File: config.mk
export PLATFORM = ihp-sg13g2
export DESIGN_NAME = ps2_host_tx
export DESIGN_NICKNAME = d
export VERILOG_FILES = /design/src/rtl/ps2_host_tx_pkg.sv /design/src/rtl/ps2_line_filter.sv /design/src/rtl/ps2_host_tx.sv
export SDC_FILE = /design/constraint.sdc
export NUM_CORES = 1
export LEC_CHECK = 0
export ABC_AREA = 1
export BUFFER_PORTS_ARGS = -buffer_cell sg13g2_buf_2
export CORE_ASPECT_RATIO = 1.4
export CORE_MARGIN = 25
export CORE_UTILIZATION = 35
export CTS_CLUSTER_DIAMETER = 50
export DETAILED_ROUTE_END_ITERATION = 12
export GPL_TIMING_DRIVEN = 0
export SETUP_SLACK_MARGIN = 0.02
export SYNTH_ARGS = -nofsm -noshare
export SYNTH_HDL_FRONTEND = slang
export SYNTH_HIERARCHICAL = 1
export SYNTH_SLANG_ARGS = --single-unit
File: constraint.sdc
create_clock -name clk -period 1.66 [get_ports clk]
set_clock_uncertainty 0.15 [all_clocks]
set_input_delay 0.166 -clock clk [delete_from_list [all_inputs] [get_ports clk]]
set_output_delay 0.166 -clock clk [all_outputs]
set_load 0.02 [all_outputs]
File: src/rtl/ps2_host_tx_pkg.sv
// Shared definitions for the PS/2 host-to-device transmitter: FSM states,
// frame edge numbers and the parity helper.
package ps2_host_tx_pkg;

  typedef enum logic [2:0] {
    ST_IDLE,
    ST_INHIBIT,
    ST_REQ,
    ST_XFER,
    ST_IDLE_WAIT
  } state_e;

  // Device falling-edge numbers within one host-to-device frame
  localparam logic [3:0] PS2_PAR_EDGE  = 4'd9;
  localparam logic [3:0] PS2_STOP_EDGE = 4'd10;
  localparam logic [3:0] PS2_ACK_EDGE  = 4'd11;

  // Odd parity: data plus parity bit carry an odd number of ones
  function automatic logic odd_parity(input logic [7:0] b);
    return ~^b;
  endfunction

endpackage

File: src/rtl/ps2_line_filter.sv
// PS/2 line conditioning: 2-flop synchronisers on clock and data, a glitch
// filter on the clock line and a one-cycle pulse on each filtered falling edge.
module ps2_line_filter #(
  parameter int FILTER_LEN = 8
) (
  input  logic clk,
  input  logic reset,
  input  logic ps2c_in,
  input  logic ps2d_in,
  output logic ps2c_sync,
  output logic ps2d_sync,
  output logic fall
);

  localparam int CW = $clog2(FILTER_LEN + 1);

  logic          c_meta;
  logic          d_meta;
  logic          c_filt;
  logic [CW-1:0] cnt;

  // NOTE: sequential state uses non-blocking assignments so every flop samples
  // the pre-edge value of its neighbours; blocking here would collapse the
  // synchroniser chain into a single flop.
  always_ff @(posedge clk) begin
    if (reset) begin
      // Lines idle high, so the synchronisers reset high to avoid a false edge
      c_meta    <= 1'b1;
      ps2c_sync <= 1'b1;
      d_meta    <= 1'b1;
      ps2d_sync <= 1'b1;
      c_filt    <= 1'b1;
      cnt       <= '0;
      fall      <= 1'b0;
    end else begin
      c_meta    <= ps2c_in;
      ps2c_sync <= c_meta;
      d_meta    <= ps2d_in;
      ps2d_sync <= d_meta;
      fall      <= 1'b0;
      if (ps2c_sync != c_filt) begin
        if (cnt == CW'(FILTER_LEN - 1)) begin
          c_filt <= ps2c_sync;
          cnt    <= '0;
          fall   <= c_filt;
        end else begin
          cnt <= cnt + 1'b1;
        end
      end else begin
        cnt <= '0;
      end
    end
  end

endmodule

File: src/rtl/ps2_host_tx.sv
// PS/2 host-to-device transmitter: inhibits the bus, requests to send, shifts
// one command byte out on device clock edges and checks the device ACK.
module ps2_host_tx
  import ps2_host_tx_pkg::*;
#(
  parameter int INHIBIT_CYCLES = 2500,
  parameter int TIMEOUT_CYCLES = 375000,
  parameter int FILTER_LEN     = 8,
  parameter int IDLE_CYCLES    = 1250
) (
  input  logic       clk,
  input  logic       reset,
  input  logic [7:0] tx_data,
  input  logic       tx_start,
  input  logic       ps2c_in,
  input  logic       ps2d_in,
  output logic       ps2c_oe,
  output logic       ps2d_oe,
  output logic       tx_busy,
  output logic       tx_done,
  output logic       tx_error
);

  localparam int CNT_MAX = (INHIBIT_CYCLES > IDLE_CYCLES) ? INHIBIT_CYCLES : IDLE_CYCLES;
  localparam int CW      = $clog2(CNT_MAX + 1);
  localparam int WW      = $clog2(TIMEOUT_CYCLES + 1);

  logic c_sync;
  logic d_sync;
  logic fall;

  ps2_line_filter #(
    .FILTER_LEN(FILTER_LEN)
  ) u_filter (
    .clk      (clk),
    .reset    (reset),
    .ps2c_in  (ps2c_in),
    .ps2d_in  (ps2d_in),
    .ps2c_sync(c_sync),
    .ps2d_sync(d_sync),
    .fall     (fall)
  );

  state_e        state, state_n;
  logic [CW-1:0] cnt, cnt_n;
  logic [WW-1:0] wdog, wdog_n;
  logic [3:0]    n, n_n;
  logic [7:0]    data, data_n;
  logic          par, par_n;
  logic          c_oe_n, d_oe_n, busy_n, done_n, error_n;
  logic          abort;
  logic          wdog_hit;
  logic [3:0]    n_inc;

  assign wdog_hit = (wdog == WW'(TIMEOUT_CYCLES - 1));
  assign n_inc    = n + 4'd1;

  // NOTE: every variable driven here gets a default first, so no path through
  // the case leaves one unassigned and no latch is inferred.
  always_comb begin
    state_n = state;
    cnt_n   = cnt;
    wdog_n  = wdog;
    n_n     = n;
    data_n  = data;
    par_n   = par;
    c_oe_n  = ps2c_oe;
    d_oe_n  = ps2d_oe;
    busy_n  = tx_busy;
    done_n  = 1'b0;
    error_n = 1'b0;
    abort   = 1'b0;

    unique case (state)
      ST_IDLE: begin
        if (tx_start) begin
          data_n  = tx_data;
          par_n   = odd_parity(tx_data);
          cnt_n   = '0;
          c_oe_n  = 1'b1;
          busy_n  = 1'b1;
          state_n = ST_INHIBIT;
        end
      end

      // The REQ cycle also holds the clock low, so INHIBIT is one cycle
      // shorter and ps2c_oe stays high for INHIBIT_CYCLES in total.
      ST_INHIBIT: begin
        if (cnt == CW'(INHIBIT_CYCLES - 2)) begin
          cnt_n   = '0;
          d_oe_n  = 1'b1;
          state_n = ST_REQ;
        end else begin
          cnt_n = cnt + 1'b1;
        end
      end

      ST_REQ: begin
        c_oe_n  = 1'b0;
        n_n     = '0;
        wdog_n  = '0;
        state_n = ST_XFER;
      end

      ST_XFER: begin
        if (fall) begin
          wdog_n = '0;
          n_n    = n_inc;
          if (n_inc <= 4'd8) begin
            d_oe_n = ~data[n[2:0]];
          end else if (n_inc == PS2_PAR_EDGE) begin
            d_oe_n = ~par;
          end else if (n_inc == PS2_STOP_EDGE) begin
            d_oe_n = 1'b0;
          end else if (!d_sync) begin
            cnt_n   = '0;
            state_n = ST_IDLE_WAIT;
          end else begin
            abort = 1'b1;
          end
        end else if (wdog_hit) begin
          abort = 1'b1;
        end else begin
          wdog_n = wdog + 1'b1;
        end
      end

      ST_IDLE_WAIT: begin
        if (wdog_hit) begin
          abort = 1'b1;
        end else begin
          wdog_n = wdog + 1'b1;
          if (c_sync && d_sync) begin
            if (cnt == CW'(IDLE_CYCLES - 1)) begin
              done_n  = 1'b1;
              busy_n  = 1'b0;
              state_n = ST_IDLE;
            end else begin
              cnt_n = cnt + 1'b1;
            end
          end else begin
            cnt_n = '0;
          end
        end
      end

      default: state_n = ST_IDLE;
    endcase

    // NACK and watchdog expiry share one exit: release both lines, flag error
    if (abort) begin
      c_oe_n  = 1'b0;
      d_oe_n  = 1'b0;
      busy_n  = 1'b0;
      error_n = 1'b1;
      state_n = ST_IDLE;
    end
  end

  always_ff @(posedge clk) begin
    if (reset) begin
      state    <= ST_IDLE;
      cnt      <= '0;
      wdog     <= '0;
      n        <= '0;
      data     <= '0;
      par      <= 1'b0;
      ps2c_oe  <= 1'b0;
      ps2d_oe  <= 1'b0;
      tx_busy  <= 1'b0;
      tx_done  <= 1'b0;
      tx_error <= 1'b0;
    end else begin
      state    <= state_n;
      cnt      <= cnt_n;
      wdog     <= wdog_n;
      n        <= n_n;
      data     <= data_n;
      par      <= par_n;
      ps2c_oe  <= c_oe_n;
      ps2d_oe  <= d_oe_n;
      tx_busy  <= busy_n;
      tx_done  <= done_n;
      tx_error <= error_n;
    end
  end

endmodule

After elaboration in Yosys (flattened, before gate mapping)
Index checks and enable logic that the tools add are counted.

cells by class
  add/subtract/negate cells = 4
  order comparisons = 2
  equality and inequality tests = 23
  mux-type cells = 50
  bitwise gates (word level) = 6
  reductions and logical operators = 21

operators with widths
  kind                     number
  $mux W12                 10
  $pmux W19 S3             1
  $pmux W12 S4             1
  $mux W19                 2
  $mux W3                  10
  $add A19 B1 Y19 const B  1
  $eq A19 B19 Y1 const B   1
  $mux W1                  18
  $ne A2 B2 Y1 const B     9
  $pmux W3 S5              1
  $add A12 B1 Y12 const B  1
  $eq A12 B11 Y1 const B   1
  $eq A12 B12 Y1 const B   1
  $reduce_and A10 Y1       1
  $reduce_and A9 Y1        1
  $add A4 B1 Y4 const B    2
  $eq A4 B4 Y1 const B     2
  $pmux W1 S2              4
  $pmux W4 S2              1
  $reduce_and A2 Y1        4
  $reduce_bool A2 Y1       4
  $reduce_xnor A8 Y1       1
  $eq A3 B2 Y1 const B     2
  $not A1 Y1               6
  20 further kinds         21

word-level totals
  register bits = 62
  output and inout port bits = 5

Logic depth before layout (Yosys ltp)
Gate-level depths: netlist of run 1.

  word-level depth = 8
  mapped depth = 12

Cells and area by module
Netlist of run 1, hierarchy kept.

modules (own cells, without submodules)
  module           instances  cells each  area an instance (um^2)  seq. area each (um^2)
  ps2_host_tx      1          370         5227.1                   2547.4
  ps2_line_filter  1          34          707.6                    489.9

Worst setup path before layout of run 1
Ideal clock, no wire load.

  path kind = register -> register
  start = register state[0]
  end = register wdog[18]
  library setup time = 0.119 ns
  data arrival time = 1.275 ns
  required time = 1.391 ns
  setup slack = 0.115 ns
  stages on the path, launching flop included = 11
  buffers on the path = 0
  cells stage by stage = dfrbpq_1 -> inv_8 -> nand3_1 -> nand2_2 -> nand4_1 -> nor3_2 -> nand4_1 -> nor3_2 -> nand2_2 -> nand2b_2 -> nor2b_2

on the way
  cells in the longest elaborated chain, start to end = 2

RTL lines
  what                                                       RTL line            RTL
  from (decl)                                                ps2_host_tx.sv:44   state_e state, state_n;
  from (signal assigned)                                     ps2_host_tx.sv:174  state <= state_n;
  $eq A3 B3 Y1 / $eq A3 B2 Y1 (equally long branches)        ps2_host_tx.sv:74   unique case (state)
  $pmux W19 S3 / $reduce_bool A3 Y1 (equally long branches)  -
  to (signal assigned)                                       ps2_host_tx.sv:176  wdog <= wdog_n;
  to (decl)                                                  ps2_host_tx.sv:46   logic [WW-1:0] wdog, wdog_n;

Parallel ways exist; a longest one is shown, timed or not.
A chain may end at the register's enable or synchronous reset.

==> qor.csv, run 1 <==
stage;metric;value;unit
yosys;ys_types;29;
timing;setup_viol;0;
yosys;yosys.area_share.simple;27.55;%
clocking;cts.clk_slew.worst_paths;0.03;ns
yosys;synth_ff_type;dfrbpq_1;
timing;finalMaxSlewViolations;0;
timing;hold_viol;0;
yosys;synth_comb_area_leader;simple AND/OR/NAND/NOR gates;
clocking;cts_tree;done;
timing;drv_fanout;1;
floorplan;die_h;204.1;µm
outcome;violations;max-fanout violations;
grt;grt_pass1_wl;17.11;mm
grt;antenna_found_initial;0;
timing;finalCritPeriodShare;98.02;%
yosys;synth_top_area_share;51.18;%
timing;max_slew_margin;89.61;%
floorplan;fp-row-count;40;
yosys;yosysTopAreaCell;dfrbpq_1;
floorplan;n_tap_cell;0;
drt;metal4_length;526;µm
critical_path;crit_path_start_kind;flip-flop;
clocking;cts.sinks;62;
yosys;yosysSeqAreaShare;51.18;%
layout;nFillCells;978;
floorplan;coreArea;0.01655;mm²
run;maxCapViolations;0;
yosys;avgSynthCellArea;14.69;µm²
drt;first_pass_iters;4;
outcome;status;finished, violations left;
grt;grtUsageTotal;4.659;%
clocking;cts_max_level;4;
drt;via_count;2991;
drt;drt_wl_total;10.89;mm
timing;rsz0062_at_grt;true;
layout;nets;576;
layout;utilization;48.93;%
yosys;synth-seq-cells;62;
timing;hold_ws;0.1167;ns
layout;final_cell_mix;62 x tiehi, 58 x dfrbpq_1, 53 x inv_1;
yosys;synth-compound-area-share;10.76;%
yosys;yosys_warnings;4;
clocking;clockBufferDepth;2;
placed_design;place_ws;-0.2337;ns
layout;antenna_cells;0;
timing;max_freq;614.5;MHz
layout;multiInputGateArea;0.002640;mm²
layout;final-seq-area;0.003045;mm²
placed_design;place.gp.congestion;0.4735;
pwr;p_leak;0.5756;µW
drt;wl_metal2;6.351;mm
drt;drtAntennaViolNets;0;
grt;overflow;0;
layout;syn_to_final_growth;36.41;%
yosys;synthCells;404;
clocking;numCtsBuffers;17;
grt;grt_pass1_vias;2836;
drt;detail_route.iter0.violations;169;
floorplan;initial_core_util;35.87;%
clocking;clockRootBuffer;buf_8;
pwr;pwr_density_cell;619.2;mW/mm²
yosys;yosys-top-cells-area;dfrbpq_1 51%, nor2_1 7.2%, a21oi_1 5.8%;
yosys;synth_xor_area_share;3.669;%
drt;via_per_inst;5.313;
min_path;min_path_type;flip-flop to flip-flop;
drt;wl_metal3;3.992;mm
critical_path;crit_arrival;1.64;ns
critical_path;critPathRequiredTime;1.67;ns
yosys;synthMuxAreaShare;0;%
critical_path;worstSetupPathType;flip-flop to flip-flop;
critical_path;end_kind;flip-flop;
drt;route.detailed.drc;0;
critical_path;worstPathMaxFanout;4;
layout;mostFrequentLayoutCell;tiehi;
floorplan;fp.dieW;160.1;µm
drt;wl_per_cell;19.35;µm
placed_design;numPortBuffers;17;
timing;tightest_slew;0.2605;ns
layout;drive_gt1_share;17.58;%
clocking;clk-insertion-delay-late;0.30;ns
timing;period_minus_slack;1.627;ns
grt;grt_max_degree;17;
floorplan;io_pins;18;
floorplan;die_area;0.03266;mm²
placed_design;hpwlAfterDp;7.575;mm
pwr;peakVddDrop;11.65;mV
timing;setup_ws;0.03279;ns
yosys;syn_area;0.005935;mm²
## final cells by class
type / count / area share (%)
Sequential cell: 62 / 37.61
Multi-Input combinational cell: 274 / 32.61
Timing Repair Buffer: 80 / 9.592
Clock buffer: 17 / 9.256
Tie cell: 62 / 5.558
Inverter: 59 / 4.415
Buffer: 7 / 0.8292
Clock inverter: 2 / 0.1345
## worst max-delay path: stages, from the launching register on
cell,delay (ns)
dfrbpq_2,0.20
nand2_2,0.06
nor2_2,0.05
nor2_2,0.08
nand3b_1,0.10
o21ai_1,0.14
nand2_2,0.10
nor3_2,0.11
nand2_2,0.09
buf_2,0.10
buf_8,0.08
nor3_2,0.13
nor2_2,0.06
nor3_2,0.06
## cells in the mapped netlist, types with 5 or more instances
cell type  instances
a21oi_1           38
and2_1             6
buf_1              6
dfrbpq_1          62
inv_1             57
nand2_1           39
nand2_2            6
nand2b_1          10
nand3_1           22
nand4_1            5
nor2_1            59
nor3_1            28
o21ai_1           23
xnor2_1           11
## layer usage
metal   vias up  GRT usage (%)  part of all wire, %
Metal5        -              0                 0.20
Metal4        4         0.1514                  4.8
Metal3       95          6.512                   37
Metal2     1253          12.72                   58
Metal1     1639              -                    -
## path summary, 6_finish.rpt
| kind | slack [ns] | from | endpoint | cells after the start |
|---|---|---|---|---|
| worst max-delay path | 0.03 | n[1]$_SDFFE_PP0P_ | cnt[2]$_SDFFE_PP0P_ | 13 |
| worst min-delay path | 0.12 | u_filter/d_meta$_SDFF_PP1_ | u_filter/ps2d_sync$_SDFF_PP1_ | 1 |
| worst max register to register | 0.03 | n[1]$_SDFFE_PP0P_ | cnt[2]$_SDFFE_PP0P_ | 13 |
| worst min register to register | 0.12 | u_filter/d_meta$_SDFF_PP1_ | u_filter/ps2d_sync$_SDFF_PP1_ | 1 |
## registers in the layout (all words and copies together) (netlist names), 3 cells and up
signal / count
cnt: 12
state: 3
n: 4
data: 8
u_filter/cnt: 4
wdog: 19
## report_power, final
group	internal (µW)	switching (µW)
clock network	1440	537
registers	2200	57.1
logic	318	456
total	3960	1050
## repair_timing
action / CTS / global route
hold buffers: 14 / 0
setup buffers: 24 / 20
pin swaps: 11 / 21
resized for setup: 13 / 38
endpoints found under the setup margin: 26 / 30
hold endpoints to repair: 15 / 0
## stage by stage
| step | total power, µW | instance area (µm²) | setup TNS [ns] | cells |
|---|---|---|---|---|
| finish | 5013 | 8096 | 0 | 563 |
| detailed placement | 2846 | 6568 | -2.364 | 487 |
| global placement | 2821 | 6525 | -1.083 | 481 |
| floorplan | 2673 | 6370 | 0 | 464 |
| global route | 5210 | 8096 | -0.2461 | 563 |
| CTS | 4916 | 7773 | 0 | 544 |
## cell families after synthesis
logic type      count (synthesis)
flops                          62
xor+xnor                       15
buf+inv                        66
compound gates                 68
other cells                     2
simple gates                  191
Note: power is estimated with default switching activity, not from simulation.
==> run 2, diff against run 1 <==
--- a/config.mk
+++ b/config.mk
@@ -13,6 +13,7 @@
 export CTS_CLUSTER_DIAMETER = 50
 export DETAILED_ROUTE_END_ITERATION = 12
 export GPL_TIMING_DRIVEN = 0
+export MAX_ROUTING_LAYER = Metal4
 export SETUP_SLACK_MARGIN = 0.02
 export SYNTH_ARGS = -nofsm -noshare
 export SYNTH_HDL_FRONTEND = slang
==> run 2 against run 1 <==
Against the previous run:
- the flow still finishes with violations (max-fanout violations)
- sequential cell count is the same
- register-to-register slack gained 0.02 ns
- final area shrank 0.92%
- sequential share of layout area grew 0.35 points
- final cell count shrank 0.36%
- clock power is essentially flat
- non-clock buffer count shrank 2
- global-route usage grew 1.8 points
- worst setup slack gained 0.016 ns
- combinational power shrank 11%
- utilization shrank 0.45 points
- largest power group unchanged
- highest routed layer is now Metal4
==> qor.csv, run 2 (synthesized netlist as in run 1, its figures left out) <==
stage;metric;value;unit;change
critical_path;worstPathMaxFanout;4;;unchanged
pwr;peakVddDrop;11.65;mV;about the same
timing;setup_viol;0;;unchanged
critical_path;cpMostUsedCell;nor3_2;;
pwr;p_total;4928;µW;was 5013 µW
layout;reg_top3;wdog x19, cnt x12, data x8;;unchanged
critical_path;critPathRequiredTime;1.69;ns;was 1.67 ns
pwr;p_seq_share;45.8;%;was 45.1%
floorplan;initial_core_util;35.87;%;unchanged
clocking;clockRootBuffer;buf_8;;unchanged
outcome;violations;max-fanout violations;;unchanged
critical_path;worstSetupPathType;flip-flop to flip-flop;;unchanged
layout;multiInputGateArea;0.002618;mm²;was 0.002640 mm²
layout;top_register;wdog;;unchanged
grt;antenna_found_initial;0;;unchanged
floorplan;fp.dieW;160.1;µm;unchanged
layout;mostFrequentLayoutCell;tiehi;;unchanged
drt;drt_wl_total;10.80;mm;was 10.89 mm
critical_path;worst_path_dominant_cell_family;simple AND/OR/NAND/NOR gates;;unchanged
timing;drv_fanout;1;;unchanged
timing;finalMaxSlewViolations;0;;unchanged
drt;via_per_inst;5.296;;was 5.313
floorplan;die_h;204.1;µm;unchanged
min_path;min_path_type;flip-flop to flip-flop;;unchanged
timing;max_slew_margin;89.68;%;was 89.61%
grt;overflow;0;;unchanged
grt;gr-usage-metal2;12.74;%;was 12.72%
pwr;pwr-share-comb;13.9;%;was 15.4%
critical_path;path_buf_inv;1;;was 2
grt;busiest_layer;Metal2;;unchanged
timing;hold_viol;0;;unchanged
floorplan;n_tap_cell;0;;unchanged
timing;finalCritPeriodShare;97.06;%;was 98.02%
critical_path;end_kind;flip-flop;;unchanged
pwr;power_switching;1027;µW;was 1050 µW
timing;rsz0062_at_grt;true;;unchanged
clocking;numCtsBuffers;17;;unchanged
outcome;status;finished, violations left;;unchanged
run;maxCapViolations;0;;unchanged
layout;antenna_cells;0;;unchanged
pwr;clock_power_share;40.2;%;was 39.5%
drt;route.detailed.drc;0;;unchanged
layout;final_cell_mix;62 x tiehi, 58 x dfrbpq_1, 54 x inv_1;;was 62 x tiehi, 58 x dfrbpq_1, 53 x inv_1
layout;largest_reg_flops;19;;unchanged
drt;first_pass_iters;4;;unchanged
pwr;internal_power;3900;µW;was 3963 µW
critical_path;crit_arrival;1.64;ns;about the same
timing;period_minus_slack;1.611;ns;was 1.627 ns
grt;grt_max_degree;17;;unchanged
layout;utilization;48.48;%;was 48.93%
drt;wl_per_cell;19.25;µm;was 19.35 µm
layout;nFillCells;986;;was 978
clocking;cts_tree;done;;unchanged
grt;grtUsageTotal;6.472;%;was 4.659%
grt;use_metal4;0.1514;%;unchanged
critical_path;cpMaxStageDelayCell;dfrbpq_2;;unchanged
placed_design;place.gp.congestion;0.5808;;was 0.4735
drt;drtAntennaViolNets;0;;unchanged
pwr;pwr_density_cell;614.4;mW/mm²;was 619.2 mW/mm²
critical_path;critPathMaxStageDelay;0.20;ns;about the same
clocking;cts.clk_slew.worst_paths;0.03;ns;about the same
floorplan;die_area;0.03266;mm²;unchanged
layout;final-seq-area;0.003045;mm²;unchanged
critical_path;path_cells;nand3_1 -> nor3_2 -> nand4_1 -> nor3_2 -> nand4_1 -> buf_4 -> nor3_2 -> nand2_2 -> nand2b_2 -> nor2b_2;;was nand2_2 -> nor2_2 -> nor2_2 -> nand3b_1 -> o21ai_1 -> nand2_2 -> nor3_2 -> nand2_2 -> buf_2 -> buf_8 -> nor3_2 -> nor2_2 -> nor3_2
floorplan;io_pins;18;;unchanged
placed_design;numPortBuffers;17;;unchanged
floorplan;fp-row-count;40;;unchanged
layout;nets;574;;was 576
layout;syn_to_final_growth;35.16;%;was 36.41%
pwr;swShare;20.85;%;was 20.94%
drt;via_count;2971;;was 2991
grt;grt_pass1_vias;2856;;was 2836
timing;max_freq;620.6;MHz;was 614.5 MHz
pwr;p_leak;0.5784;µW;was 0.5756 µW
clocking;clockBufferDepth;2;;unchanged
timing;tightest_slew;0.2588;ns;was 0.2605 ns
grt;gr-usage-metal3;6.512;%;unchanged
placed_design;hpwlAfterDp;7.575;mm;unchanged
critical_path;crit_path_start_kind;flip-flop;;unchanged
clocking;cts_max_level;4;;unchanged
drt;detail_route.iter0.violations;153;;was 169
clocking;clk-insertion-delay-late;0.30;ns;about the same
layout;drive_gt1_share;16.40;%;was 17.58%
grt;grt_pass1_wl;17.18;mm;was 17.11 mm
floorplan;coreArea;0.01655;mm²;unchanged
clocking;cts.sinks;62;;unchanged
run 2: cell types whose count changed in the layout (fill, tap and decap cells not counted), sizes merged:
cell / delta
buf: -2
run 2: what timing repair did:
item / 4_1_cts / 5_1_grt
resized for setup: 13 / 29
setup endpoints to repair: 26 / 30
hold endpoints to repair: 15 / 0
hold buffers: 14 / 0
setup buffers: 24 / 18
pin swaps: 11 / 19
run 2: final cells by class:
class,instances,share of cell area [%]
clock buffer,17,9.342
clock inverter,2,0.1357
tie,62,5.610
timing repair buffer,78,9.274
buffer,7,0.6560
sequential,62,37.96
inverter,59,4.388
multi-input combinational,274,32.64
run 2: per-layer routing:
metal / wire length, µm / vias to the layer above
Metal5: 0 / -
Metal4: 594 / 0
Metal3: 4025 / 91
Metal2: 6179 / 1245
Metal1: - / 1635
run 2: power groups by stage:
stage	combinational [µW]	sequential [µW]	clock, µW
2_1_floorplan	396	2280	0
3_3_place_gp	545	2280	0
3_5_place_dp	567	2280	0
4_1_cts	638	2260	2020
5_1_grt	771	2270	2080
6_report	687	2260	1980
run 2: through the flow:
| stage | cells | instance area, µm² | hold slack, ns | worst slack [ns] | TNS, ns |
|---|---|---|---|---|---|
| floorplan | 464 | 6370 | 0.1026 | 0.1153 | 0 |
| global placement | 481 | 6525 | 0.1055 | -0.1022 | -1.083 |
| detailed placement | 487 | 6568 | 0.1067 | -0.2337 | -2.364 |
| CTS | 544 | 7773 | 0.1214 | 0.02239 | 0 |
| global route | 561 | 8021 | 0.1282 | -0.04379 | -0.07789 |
| finish | 561 | 8021 | 0.1183 | 0.04875 | 0 |
run 2: final timing paths:
| kind | from | endpoint | slack, ns | cells past startpoint |
|---|---|---|---|---|
| max reg2reg | wdog[2]$_SDFFE_PP0P_ | wdog[18]$_SDFFE_PP0P_ | 0.05 | 10 |
| min reg2reg | u_filter/d_meta$_SDFF_PP1_ | u_filter/ps2d_sync$_SDFF_PP1_ | 0.12 | 1 |
| max | wdog[2]$_SDFFE_PP0P_ | wdog[18]$_SDFFE_PP0P_ | 0.05 | 10 |
| min | u_filter/d_meta$_SDFF_PP1_ | u_filter/ps2d_sync$_SDFF_PP1_ | 0.12 | 1 |
==> run 3, diff against run 2 <==
--- a/config.mk
+++ b/config.mk
@@ -9,11 +9,14 @@
 export BUFFER_PORTS_ARGS = -buffer_cell sg13g2_buf_2
 export CORE_ASPECT_RATIO = 1.4
 export CORE_MARGIN = 25
-export CORE_UTILIZATION = 35
+export CORE_UTILIZATION = 50
+export CTS_BUF_LIST = sg13g2_buf_8
 export CTS_CLUSTER_DIAMETER = 50
 export DETAILED_ROUTE_END_ITERATION = 12
 export GPL_TIMING_DRIVEN = 0
 export MAX_ROUTING_LAYER = Metal4
+export PLACE_DENSITY = 0.72
+export RECOVER_POWER = 25
 export SETUP_SLACK_MARGIN = 0.02
 export SYNTH_ARGS = -nofsm -noshare
 export SYNTH_HDL_FRONTEND = slang
==> run 3 against run 2 <==
Against the previous run:
- the run still ends with max-fanout violations unresolved
- worst setup slack better by 0.020 ns
- sequential share of layout area up 2.7 points
- count of clock-buffer cells in the layout unchanged
- non-clock buffer count down 18
- register-to-register slack better by 0.02 ns
- final cell count down 3.2%
- maximum frequency up 1.2%
- largest power group unchanged
==> qor.csv, run 3 (synthesized netlist as in run 1, its figures left out) <==
stage;metric;value;unit;change
layout;syn_to_final_growth;26.44;%;was 35.16%
grt;grtUsageTotal;8.104;%;was 6.472%
floorplan;die_h;178.9;µm;was 204.1 µm
layout;stdcell_count;543;;was 561
placed_design;place.gp.congestion;0.5720;;was 0.5808
clocking;cts.sinks;62;;unchanged
pwr;peakVddDrop;6.733;mV;was 11.65 mV
min_path;min_path_type;input port to flip-flop;;was flip-flop to flip-flop
timing;finalCritPeriodShare;95.88;%;was 97.06%
critical_path;end_kind;flip-flop;;unchanged
layout;nets;556;;was 574
timing;period_minus_slack;1.592;ns;was 1.611 ns
placed_design;hpwlAfterDp;7.341;mm;was 7.575 mm
layout;largest_reg_flops;19;;unchanged
layout;mostFrequentLayoutCell;tiehi;;unchanged
floorplan;io_pins;18;;unchanged
timing;setup_viol;0;;unchanged
pwr;pwr_density_cell;556.4;mW/mm²;was 614.4 mW/mm²
drt;drtAntennaViolNets;0;;unchanged
clocking;clockRootBuffer;buf_8;;unchanged
clocking;numCtsBuffers;17;;unchanged
critical_path;critPathRequiredTime;1.61;ns;was 1.69 ns
layout;reg_top3;wdog x19, cnt x12, data x8;;unchanged
grt;antenna_found_initial;0;;unchanged
drt;route.detailed.drc;0;;unchanged
clocking;cts_tree;done;;unchanged
placed_design;dpl.cell_count;487;;unchanged
timing;finalMaxSlewViolations;0;;unchanged
grt;grt_pass1_vias;2846;;was 2856
pwr;p_leak;0.2721;µW;was 0.5784 µW
timing;setup_ws;0.06838;ns;was 0.04875 ns
drt;via_count;2882;;was 2971
placed_design;place_ws;-0.2212;ns;was -0.2337 ns
timing;hold_ws;0.01681;ns;was 0.1183 ns
critical_path;worstSetupPathType;flip-flop to flip-flop;;unchanged
critical_path;worstPathMaxFanout;5;;was 4
timing;rsz0062_at_grt;true;;unchanged
grt;grt_pass1_wl;16.47;mm;was 17.18 mm
drt;wl_per_cell;18.73;µm;was 19.25 µm
floorplan;fp.dieW;142.1;µm;was 160.1 µm
critical_path;crit_path_start_kind;flip-flop;;unchanged
clocking;clk-insertion-delay-late;0.23;ns;was 0.30 ns
outcome;violations;max-fanout violations;;unchanged
outcome;status;finished, violations left;;unchanged
critical_path;critPathMaxStageDelay;0.20;ns;about the same
layout;utilization;65.96;%;was 48.48%
timing;hold_viol;0;;unchanged
floorplan;fp-row-count;33;;was 40
timing;drv_fanout;1;;unchanged
floorplan;initial_core_util;52.17;%;was 35.87%
pwr;p_total;4175;µW;was 4928 µW
drt;first_pass_iters;4;;unchanged
layout;final_cell_mix;62 x tiehi, 56 x dfrbpq_1, 55 x inv_1;;was 62 x tiehi, 58 x dfrbpq_1, 54 x inv_1
drt;detail_route.iter0.violations;160;;was 153
clocking;cts.clk_slew.worst_paths;0.03;ns;about the same
critical_path;crit_arrival;1.54;ns;was 1.64 ns
run;maxCapViolations;0;;unchanged
critical_path;path_cells;nand3_1 -> nor3_2 -> nand4_1 -> nor3_2 -> nand4_1 -> buf_2 -> nor3_2 -> nand2_2 -> nand2b_2 -> nor2b_2;;was nand3_1 -> nor3_2 -> nand4_1 -> nor3_2 -> nand4_1 -> buf_4 -> nor3_2 -> nand2_2 -> nand2b_2 -> nor2b_2
critical_path;cpMaxStageDelayCell;dfrbpq_2;;unchanged
layout;antenna_cells;0;;unchanged
drt;drt_wl_total;10.17;mm;was 10.80 mm
drt;via_per_inst;5.308;;was 5.296
floorplan;die_area;0.02542;mm²;was 0.03266 mm²
clocking;clockBufferDepth;2;;unchanged
timing;tightest_slew;0.2501;ns;was 0.2588 ns
grt;overflow;0;;unchanged
placed_design;numPortBuffers;17;;unchanged
grt;grt_max_degree;17;;unchanged
timing;max_slew_margin;90.03;%;was 89.68%
layout;drive_gt1_share;15.65;%;was 16.40%
critical_path;cpMostUsedCell;nor3_2;;unchanged
clocking;cts_max_level;4;;unchanged
floorplan;coreArea;0.01138;mm²;was 0.01655 mm²
timing;max_freq;628.3;MHz;was 620.6 MHz
layout;nFillCells;609;;was 986
layout;top_register;wdog;;unchanged
floorplan;n_tap_cell;0;;unchanged
## run 3: through the flow
step	instance area, µm²	setup TNS, ns
2_1_floorplan	6370	0
3_3_place_gp	6525	-1.036
3_5_place_dp	6568	-2.330
4_1_cts	7203	0
5_1_grt	7504	-0.1035
6_report	7504	0
## run 3: area by class of cell
type                    instances  area (µm²)  share of cell area [%]
clock buffers                  17       401.0                   5.343
multi-input cells             274        2600                   34.65
flip-flops and latches         62        3048                   40.62
inverters                      59       361.1                   4.811
clock inverters                 2       10.89                  0.1451
plain buffers                   7       67.13                  0.8946
tie cells                      62       450.0                   5.996
repair buffers                 60       566.1                   7.544
## run 3: worst paths after layout
check             depth (start not counted)                        from  slack (ns)                             to
hold / removal                            3                  tx_data[1]        0.02           data[1]$_SDFFE_PP0P_
setup / recovery                         10        wdog[0]$_SDFFE_PP0P_        0.07          wdog[18]$_SDFFE_PP0P_
hold reg to reg                           1  u_filter/d_meta$_SDFF_PP1_        0.12  u_filter/ps2d_sync$_SDFF_PP1_
setup reg to reg                         10        wdog[0]$_SDFFE_PP0P_        0.07          wdog[18]$_SDFFE_PP0P_
## run 3: worst max-delay path: cells and delay by family, from the launching register on
kind	cells	cell delay [ns]
flops	1	0.20
simple gates	9	1.01
buf+inv	1	0.12
## run 3: power breakdown
group          switching (µW)  internal [µW]
logic                     440            309
clock network             415            746
registers                61.2           2200
## run 3: what timing repair did
item                                    4_1_cts  5_1_grt
pin swaps                                     9       22
gates resized for setup                      11       37
setup buffers                                12       18
endpoints found under the setup margin       25       28
hold endpoints to repair                      6        1
hold buffers                                  6        1
## run 3: per-layer routing
metal	up-vias	routed length (µm)	GRT usage [%]
Metal5	-	0	-
Metal4	0	464	0.4069
Metal3	68	3790	8.124
Metal2	1220	5912	15.78
Metal1	1594	-	-
